**src/rtl/reg_dump_reader.sv**
```systemverilog
// reg_dump_reader: sweeps a register file read port and streams each register out as one valid/ready beat.
// Optional trailing checksum beat is enabled by defining REG_DUMP_CHECKSUM_EN.
module reg_dump_reader #(
    parameter int unsigned NUM_REGS = 8,
    parameter int unsigned ADDR_W   = 3,
    parameter int unsigned DATA_W   = 8
) (
    input  logic              clk,
    input  logic              reset,
    input  logic              start,
    output logic [ADDR_W-1:0] rd_addr,
    input  logic [DATA_W-1:0] rd_data,
    output logic              out_valid,
    input  logic              out_ready,
    output logic [DATA_W-1:0] out_data,
    output logic [ADDR_W-1:0] out_addr,
    output logic              out_last,
    output logic              busy,
    output logic              done
);

    localparam logic [ADDR_W-1:0] LAST_ADDR = ADDR_W'(NUM_REGS - 1);

`ifdef REG_DUMP_CHECKSUM_EN
    typedef enum logic [2:0] {IDLE, READ, SEND, CSUM, DONE} state_t;
`else
    typedef enum logic [1:0] {IDLE, READ, SEND, DONE} state_t;
`endif

    state_t            state;
    state_t            state_next;
    logic              handshake;
    logic              at_last;
    logic [ADDR_W-1:0] rd_addr_next;
    logic              out_valid_next;
    logic [DATA_W-1:0] out_data_next;
    logic [ADDR_W-1:0] out_addr_next;
    logic              out_last_next;
    logic              busy_next;
    logic              done_next;
`ifdef REG_DUMP_CHECKSUM_EN
    logic [DATA_W-1:0] csum;
    logic [DATA_W-1:0] csum_next;
`endif

    assign handshake = out_valid & out_ready;
    assign at_last   = (rd_addr == LAST_ADDR);

    // State register
    always_ff @(posedge clk) begin
        if (!reset) begin
            state <= IDLE;
        end else begin
            state <= state_next;
        end
    end

    // Next-state logic
    always_comb begin
        state_next = state;
        case (state)
            IDLE: if (start) state_next = READ;
            READ: state_next = SEND;
            SEND: begin
                if (handshake) begin
                    if (at_last) begin
`ifdef REG_DUMP_CHECKSUM_EN
                        state_next = CSUM;
`else
                        state_next = DONE;
`endif
                    end else begin
                        state_next = READ;
                    end
                end
            end
`ifdef REG_DUMP_CHECKSUM_EN
            CSUM: if (handshake) state_next = DONE;
`endif
            DONE:    state_next = IDLE;
            default: state_next = IDLE;
        endcase
    end

    // Output / datapath next values; rd_addr doubles as the sweep counter
    always_comb begin
        rd_addr_next   = rd_addr;
        out_valid_next = out_valid;
        out_data_next  = out_data;
        out_addr_next  = out_addr;
        out_last_next  = out_last;
        busy_next      = (state_next != IDLE);
        done_next      = (state_next == DONE);
`ifdef REG_DUMP_CHECKSUM_EN
        csum_next      = csum;
`endif
        case (state)
            IDLE: begin
                rd_addr_next = '0;
`ifdef REG_DUMP_CHECKSUM_EN
                csum_next    = '0;
`endif
            end
            READ: begin
                out_valid_next = 1'b1;
                out_data_next  = rd_data;
                out_addr_next  = rd_addr;
`ifdef REG_DUMP_CHECKSUM_EN
                out_last_next  = 1'b0;
                csum_next      = csum + rd_data;
`else
                out_last_next  = at_last;
`endif
            end
            SEND: begin
                if (handshake) begin
                    out_valid_next = 1'b0;
                    out_last_next  = 1'b0;
                    if (!at_last) begin
                        rd_addr_next = rd_addr + ADDR_W'(1);
                    end
`ifdef REG_DUMP_CHECKSUM_EN
                    else begin
                        out_valid_next = 1'b1;
                        out_data_next  = csum;
                        out_addr_next  = '0;
                        out_last_next  = 1'b1;
                    end
`endif
                end
            end
`ifdef REG_DUMP_CHECKSUM_EN
            CSUM: begin
                if (handshake) begin
                    out_valid_next = 1'b0;
                    out_last_next  = 1'b0;
                end
            end
`endif
            DONE: rd_addr_next = '0;
            default: rd_addr_next = '0;
        endcase
    end

    // Output and datapath registers
    always_ff @(posedge clk) begin
        if (!reset) begin
            rd_addr   <= '0;
            out_valid <= 1'b0;
            out_data  <= '0;
            out_addr  <= '0;
            out_last  <= 1'b0;
            busy      <= 1'b0;
            done      <= 1'b0;
`ifdef REG_DUMP_CHECKSUM_EN
            csum      <= '0;
`endif
        end else begin
            rd_addr   <= rd_addr_next;
            out_valid <= out_valid_next;
            out_data  <= out_data_next;
            out_addr  <= out_addr_next;
            out_last  <= out_last_next;
            busy      <= busy_next;
            done      <= done_next;
`ifdef REG_DUMP_CHECKSUM_EN
            csum      <= csum_next;
`endif
        end
    end

endmodule

```
**config.mk**
```make
export PLATFORM = asap7
export DESIGN_NAME = reg_dump_reader
export DESIGN_NICKNAME = d
export VERILOG_FILES = /design/src/rtl/reg_dump_reader.sv
export SDC_FILE = /design/constraint.sdc
export NUM_CORES = 1
export LEC_CHECK = 0
export BUFFER_PORTS_ARGS = -buffer_cell BUFx4_ASAP7_75t_R
export CORE_MARGIN = 1.5
export CORE_UTILIZATION = 50
export CORNER = TC
export DETAILED_ROUTE_END_ITERATION = 8
export PLACE_DENSITY = 0.87
export SLEW_MARGIN = 0
export SYNTH_ARGS = -nofsm -noshare
export SYNTH_HDL_FRONTEND = slang
export SYNTH_SLANG_ARGS = --single-unit
```
**constraint.sdc**
```tcl
# times in ps, capacitances in fF
create_clock -name clk -period 255 [get_ports clk]
set_input_delay 12.75 -clock clk [delete_from_list [all_inputs] [get_ports clk]]
set_output_delay 12.75 -clock clk [all_outputs]
set_load 10 [all_outputs]
```
==> run metrics, run 1 <==
DP Area 16.29 um^2; R2R Path Start state[1]$_SDFF_PN0_; RSZ-0062 raised after global routing false; CTS buffer count 3; area delta synth->final 32.67%; R2R cell count 4; Mean Syn Cell Area 0.1249 um^2; DRC 0; number of antenna diodes 0; Adder-Cell Fraction of Synth Area 0%; Crit. End Element register; Worst-path clk slew 33 ps; Overflow after GRT 0; Worst Setup EP rd_addr[2]$_SDFFE_PN0P_; Rel. slew slack 78.56%; simple-gate share of the synthesized area 20.07%; DR vias/cell 5.747; proportion of power drawn by the clock network 19.9%; design area 16.58 um^2; Seq cells post-synth 20; Initial Utilization 51.75%; CTS Root Cell BUFx2; first-pass GRT wire length 416 um; gpl congestion 0.5165; area of the core 24.14 um^2; Post-Synthesis Cells 100; CP Class register to register; post-synthesis xor/xnor area fraction 0%; clk sinks 20; Via Count 954; drt wl/cell 1.524 um; Setup Skew 3.820 ps; wire length on M2 97 um; setup tns final 0 ps; worst setup path start state[1]$_SDFF_PN0_; M4 wire length 25 um; worst skew pair latency 46 ps; Slew Limit Fails 0; final wirelength 253 um; Fmax achieved 4813 MHz; I/O Buffers 29; synthesized net count 112; die area 63.98 um^2; Ys Warns 1; Comb power frac 27.8%; leakage power 0.01638 uW; DR pass1 iterations 3; compound-cell area share of the yosys netlist 21.00%; min cycle time layout 207.8 ps; Chip Height 7.999 um; count of cell types in the netlist 18; largest family of logic cells by synthesized area compound AO/OA/AOI/OAI gates; CTS tree built; sequential power share 52.3%; sequential-to-total area share from yosys stat 46.67%; vias in the first global route 928; Final period util 81.47%; standard-cell rows 18; share of cells above drive strength 1 46.15%; maximum fanout along the worst path 9; final setup vio count 0; Antenna Violating Nets Remaining 0; hpwl dp 197.9 um; drt initial violations 73; most frequent cells in the layout 29 x BUFx4, 20 x DFFHQNx1, 18 x INVx1, 14 x OR3x1, 12 x OA211x2; Max clock buf depth 2; setup bufs post-CTS 0; Peak VDD IR 0.005043 V; max cap viols 0; Arr. time, crit path 246 ps; Worst-Margin Slew 68.61 ps; Tot GR Track Use 4.862%; routed length on M3 114 um; internal power 134.6 uW; Startpoint Class register; CTS H-tree lvls 1; nets 144; Req. time, crit path 294 ps; Net Sw Frac 31.83%; worst min-delay path class input pin to register; FF-to-FF End rd_addr[2]$_SDFFE_PN0P_; final hold viol count 0; Sw Pwr 62.85 uW; Worst R2R Setup Slack 47 ps; Max Used Layer M5; largest net degree at the start of global routing 21; Mapped Area 12.50 um^2; Die W 7.999 um; P per Cell Area 11910 nW/um^2; I/O pin cnt 30; status finished clean; most common cell after layout, fill and taps aside BUFx4
how the worst min path moves through the flow:
stage                from             endpoint  slack, ps  depth (start not counted)
global route        start  state[0]$_SDFF_PN0_          4                          3
detailed placement  reset      done$_SDFF_PN0_         57                          2
global placement    reset  state[0]$_SDFF_PN0_         57                          2
CTS                 reset  state[0]$_SDFF_PN0_          2                          2
floorplan           start  state[0]$_SDFF_PN0_         35                          2
finish              start  state[0]$_SDFF_PN0_          6                          3
cells in the mapped netlist, drive strengths merged:
cell type,number,share of area (%)
OA211,12,11
DFFHQN,20,47
INV,23,9.1
AO21,3,2.1
NOR2,2,1.4
AO32,1,0.93
AND2,1,0.70
AND4,1,0.93
AOI21,2,1.9
OR3,14,9.8
NAND2,2,1.4
AND3,7,4.9
OR5,1,0.93
OA21,6,4.9
BUF,5,3.2
stage by stage:
step,cells,utilization [%],total power [uW],worst slack [ps],hold slack [ps]
floorplan,100,-,146.9,47.88,34.90
global route,166,68.66,202.5,42.60,4.172
detailed placement,162,67.45,162.3,47.79,56.54
finish,166,68.66,197.4,47.24,6.363
global placement,162,67.45,162.0,49.68,56.86
CTS,165,68.36,197.7,48.28,1.516
power by group through the flow:
stage | sequential [uW] | clock (uW) | combinational [uW]
floorplan | 107 | 0 | 39.7
global placement | 107 | 0 | 54.7
detailed placement | 107 | 0 | 55.0
CTS | 103 | 39.4 | 55.1
global route | 104 | 42.1 | 56.8
finish | 103 | 39.3 | 55.0
flip-flops by register name, summed over array words and instances, names as in the netlist:
name and flops:
out_addr 3, out_valid 1, out_last 1, out_data 8, rd_addr 3, done 1, busy 1, state 2
layout make-up:
cell class              count  area [um^2]
fillers                   138        7.567
flip-flops and latches     20        5.832
multi-input cells          52        5.132
repair buffers             32        3.208
inverters                  23        1.137
well taps                  36        1.050
clock buffers               3       0.2187
worst max-delay path, cell delays in order (launching register included):
cell and delay [ps]:
DFFHQNx1 82, INVx4 24, AND4x2 45, AND3x1 27, OA21x2 21
logic make-up after synthesis:
family,after synthesis
compound gates,24
buf+inv,28
flops,20
simple gates,28
metal layers:
metal,track usage (%),vias to the layer above
M7,0,-
M6,0,0
M5,2.520,0
M4,1.984,17
M3,8.915,56
M2,10.47,485
M1,-,396
repair_timing:
action | CTS | global route
hold buffers | 0 | 1
endpoints found under the hold margin | 0 | 1
gates resized for setup | 0 | 0
No activity file was read; power rests on OpenSTA's default activity.
==> run 2: changes to the inputs <==
- clock period: 255 -> 210 ps (I/O delays scaled with it)
==> run 2 against run 1 <==
Compared with the run above: register-to-register slack lost 32 ps; global-route usage up 0.16 points; critical endpoint is now out_last$_SDFFE_PN0P_; first-iteration DRC count is 82% lower; highest routed layer unchanged; wire length rose by 1.6%; sequential cell count unchanged; utilization grew 1.6 points; largest cell class unchanged; combinational power increased by 26%; non-clock buffer count grew 3.
==> run metrics, run 2 (same netlist as run 1, synthesis figures left out) <==
status finished clean; Startpoint Class register; R2R Path Start state[0]$_SDFF_PN0_; CTS buffer count 3; Arr. time, crit path 228 ps; first-pass GRT wire length 436 um; Overflow after GRT 0; setup tns final 0 ps; I/O pin cnt 30; Biggest register out_data; final wirelength 257 um; Tot GR Track Use 5.027%; standard-cell rows 18; Worst Setup EP out_last$_SDFFE_PN0P_; min cycle time layout 194.3 ps; M4 Use GR 2.232%; Worst-path clk slew 33 ps; CTS H-tree lvls 1; most common cell after layout, fill and taps aside BUFx4; Max clock buf depth 2; grt M2 use 10.50%; vias in the first global route 992; worst setup path start state[0]$_SDFF_PN0_; DRC 0; leakage power 0.01699 uW; Worst-Margin Slew 51.59 ps; final setup vio count 0; DR vias/cell 5.694; Chip Height 7.999 um; Crit. End Element register; share of cells above drive strength 1 47.76%; CTS Root Cell BUFx2; nets 147; Largest register FFs 8; Worst R2R Setup Slack 16 ps; clk sinks 20; largest net degree at the start of global routing 21; Antenna Violating Nets Remaining 0; Final period util 92.55%; R2R cell count 4; most used routing layer M2; Initial Utilization 51.75%; Slew Limit Fails 0; worst skew pair latency 46 ps; Peak VDD IR 0.006870 V; Fmax achieved 5145 MHz; Largest regs out_data (8), out_addr (3), rd_addr (3); Setup Skew 3.884 ps; final hold viol count 0; RSZ-0062 raised after global routing false; die area 63.98 um^2; drt initial violations 13; hold slack final 4.197 ps; area delta synth->final 35.71%; most frequent cells in the layout 29 x BUFx4, 20 x DFFHQNx1, 18 x INVx1, 14 x OR3x1, 12 x OA211x2; area of the core 24.14 um^2; CP Class register to register; number of antenna diodes 0; worst min-delay path class input pin to register; CTS tree built; Req. time, crit path 244 ps; FF-to-FF End out_last$_SDFFE_PN0P_; gpl congestion 0.4908; Rel. slew slack 83.88%; DR pass1 iterations 2; Via Count 968; maximum fanout along the worst path 13; drt wl/cell 1.512 um; hpwl dp 200.1 um; global routing usage on M3 9.623%; Die W 7.999 um; I/O Buffers 29; max cap viols 0; P per Cell Area 14840 nW/um^2
run 2: critical path: stages (launching register included):
cell	delay, ps
DFFHQNx1	73
INVx2	20
AND2x2	39
OR3x1	36
AOI21x1	13
run 2: power by group:
group          switching [uW]  leakage [uW]  internal (uW)
clock network            33.9      0.000341           23.5
logic                    41.0        0.0122           28.3
registers                3.22       0.00446            122
run 2: how the worst min path moves through the flow:
stage | depth (start not counted) | end | slack (ps) | startpoint
finish | 3 | state[0]$_SDFF_PN0_ | 4 | start
detailed placement | 2 | done$_SDFF_PN0_ | 55 | reset
CTS | 3 | state[0]$_SDFF_PN0_ | 3 | start
floorplan | 2 | state[0]$_SDFF_PN0_ | 33 | start
global route | 3 | state[0]$_SDFF_PN0_ | 1 | start
global placement | 2 | done$_SDFF_PN0_ | 54 | reset
run 2: per-layer routing:
metal / routed length (um) / part of all wire (%) / vias up
M1: - / - / 403
M2: 102 / 40 / 494
M3: 118 / 46 / 54
M4: 21 / 8.2 / 17
M5: 14 / 5.4 / 0
M6: 0 / 0 / 0
M7: 0 / 0 / -
run 2: metrics by stage:
stage	instances	cell area, um^2	util, %	worst slack [ps]	total power (uW)
2_1_floorplan	100	12.50	-	2.883	178.4
3_3_place_gp	165	16.55	68.54	22.61	198.3
3_5_place_dp	165	16.55	68.54	16.42	198.9
4_1_cts	170	16.96	70.23	13.71	253.0
5_1_grt	170	16.96	70.23	7.837	258.5
6_report	170	16.96	70.23	15.65	251.6
run 2: cell type report:
type / count / area [um^2]
timing repair buffer: 35 / 3.470
sequential: 20 / 5.832
multi-input combinational: 52 / 5.132
inverter: 23 / 1.137
fill: 145 / 7.188
tap: 36 / 1.050
clock buffer: 4 / 0.3353
run 2: repair_timing:
item,in CTS,in global routing
endpoints found under the hold margin,4,0
setup buffers,0,0
resized for setup,0,0
hold buffers,1,0
==> run 3: changes to the inputs <==
- CORE_MARGIN: 1.5 -> 1
==> run 3 against run 2 <==
Compared with the run above: utilization decreased by 0.12 points; cell area decreased by 0.17%; register-to-register slack about the same; global-route usage increased by 1.0 points; wire length decreased by 8.9%; sequential cell count unchanged; worst setup slack got worse by 0.069 ps; non-clock buffer count decreased by 1; hold slack got worse by 0.85 ps; via count increased by 2.1%; sequential power about the same; count of clock-buffer cells in the layout unchanged.
==> run metrics, run 3 (same netlist as run 1, synthesis figures left out) <==
status finished clean; Max clock buf depth 2; Slew Limit Fails 0; Rel. slew slack 83.63%; leakage power 0.01699 uW; Biggest register out_data; final wirelength 234 um; Largest regs out_data (8), out_addr (3), rd_addr (3); most frequent cells in the layout 29 x BUFx4, 20 x DFFHQNx1, 18 x INVx1, 14 x OR3x1, 12 x OA211x2; share of cells above drive strength 1 47.37%; maximum fanout along the worst path 9; internal power 173.2 uW; clk sinks 20; Via Count 988; DR pass1 iterations 2; Worst-path clk slew 35 ps; Sw Pwr 78.16 uW; I/O Buffers 29; pre-CTS WS 15.40 ps; Final period util 92.58%; Startpoint Class register; CTS Root Cell BUFx2; die area 48.99 um^2; Bufs and invs on worst path 1; worst min-delay path class input pin to register; worst skew pair latency 46 ps; crit-path max cell delay 71 ps; sequential power share 49.6%; Resize count post-CTS 0; min cycle time layout 194.4 ps; Net Sw Frac 31.09%; CTS tree built; largest net degree at the start of global routing 21; gpl congestion 0.5058; max cap viols 0; CP Cell Sequence INVx4 -> AND4x2 -> AND3x1 -> OA21x2; vias in the first global route 946; Crit-path slowest cell DFFHQNx1; nets 146; Initial Utilization 51.75%; Worst-Margin Slew 52.37 ps; CTS buffer count 3; final core utilization 70.11%; most common cell after layout, fill and taps aside BUFx4; final hold viol count 0; DRC 0; drt wl/cell 1.385 um; first-pass GRT wire length 385 um; area of the core 24.14 um^2; standard-cell rows 18; Req. time, crit path 249 ps; hold slack final 3.344 ps; Antenna Violating Nets Remaining 0; hpwl dp 184.9 um; setup bufs post-CTS 0; Die W 6.999 um; Tot GR Track Use 6.040%; Largest register FFs 8; DR vias/cell 5.846; Crit. End Element register; final setup vio count 0; number of antenna diodes 0; P per Cell Area 14850 nW/um^2; CP Class register to register; Fmax achieved 5144 MHz; CP top delay family simple AND/OR/NAND/NOR gates; Setup Skew 4.077 ps; Arr. time, crit path 234 ps; Chip Height 6.999 um; RSZ-0062 raised after global routing false; Peak VDD IR 0.006028 V; Overflow after GRT 0; Final WS setup 15.58 ps; proportion of power drawn by the clock network 23.0%; I/O pin cnt 30; area delta synth->final 35.47%; power consumption 251.4 uW; CTS H-tree lvls 1; drt initial violations 5; Comb power frac 27.4%; setup tns final 0 ps
run 3: through the flow:
| step | std cells | instance area, um^2 |
|---|---|---|
| 6_report | 169 | 16.93 |
| 5_1_grt | 169 | 16.93 |
| 4_1_cts | 169 | 16.93 |
| 3_5_place_dp | 164 | 16.52 |
| 3_3_place_gp | 164 | 16.52 |
| 2_1_floorplan | 100 | 12.50 |
run 3: power groups by stage:
stage / Sequential, uW / Clock (uW) / Combinational [uW]
floorplan: 130 / 0 / 48.2
global placement: 130 / 0 / 68.3
detailed placement: 130 / 0 / 68.5
CTS: 125 / 58.9 / 69.1
global route: 125 / 62.0 / 71.0
finish: 125 / 57.9 / 68.8
run 3: worst paths after layout:
path	from	to	slack, ps	cells past startpoint
setup / recovery	state[1]$_SDFF_PN0_	rd_addr[2]$_SDFFE_PN0P_	16	4
hold reg to reg	out_last$_SDFFE_PN0P_	out_last$_SDFFE_PN0P_	68	2
setup reg to reg	state[1]$_SDFF_PN0_	rd_addr[2]$_SDFFE_PN0P_	16	4
hold / removal	start	state[0]$_SDFF_PN0_	3	3
run 3: metal layers:
metal	track usage [%]	wire, um	vias to the layer above
M7	0	0	-
M6	0	0	0
M5	2.239	12	0
M4	2.022	20	18
M3	12.52	114	71
M2	12.61	86	498
M1	-	-	401
run 3: worst reg2reg max path, stage delays in order (launching register included):
cell,delay [ps]
DFFHQNx1,71
INVx4,21
AND4x2,45
AND3x1,28
OA21x2,22
run 3: cell type report:
cell class                 instances  area, um^2
clock buffer                       4      0.3353
fill                             133       7.217
inverter                          23       1.137
multi-input combinational         52       5.132
sequential                        20       5.832
tap                               36       1.050
timing repair buffer              34       3.441
run 3: repair_timing:
| item | 4_1_cts | 5_1_grt |
|---|---|---|
| setup endpoints to repair | 0 | 0 |
| hold buffers | 1 | 0 |
| endpoints found under the hold margin | 4 | 0 |
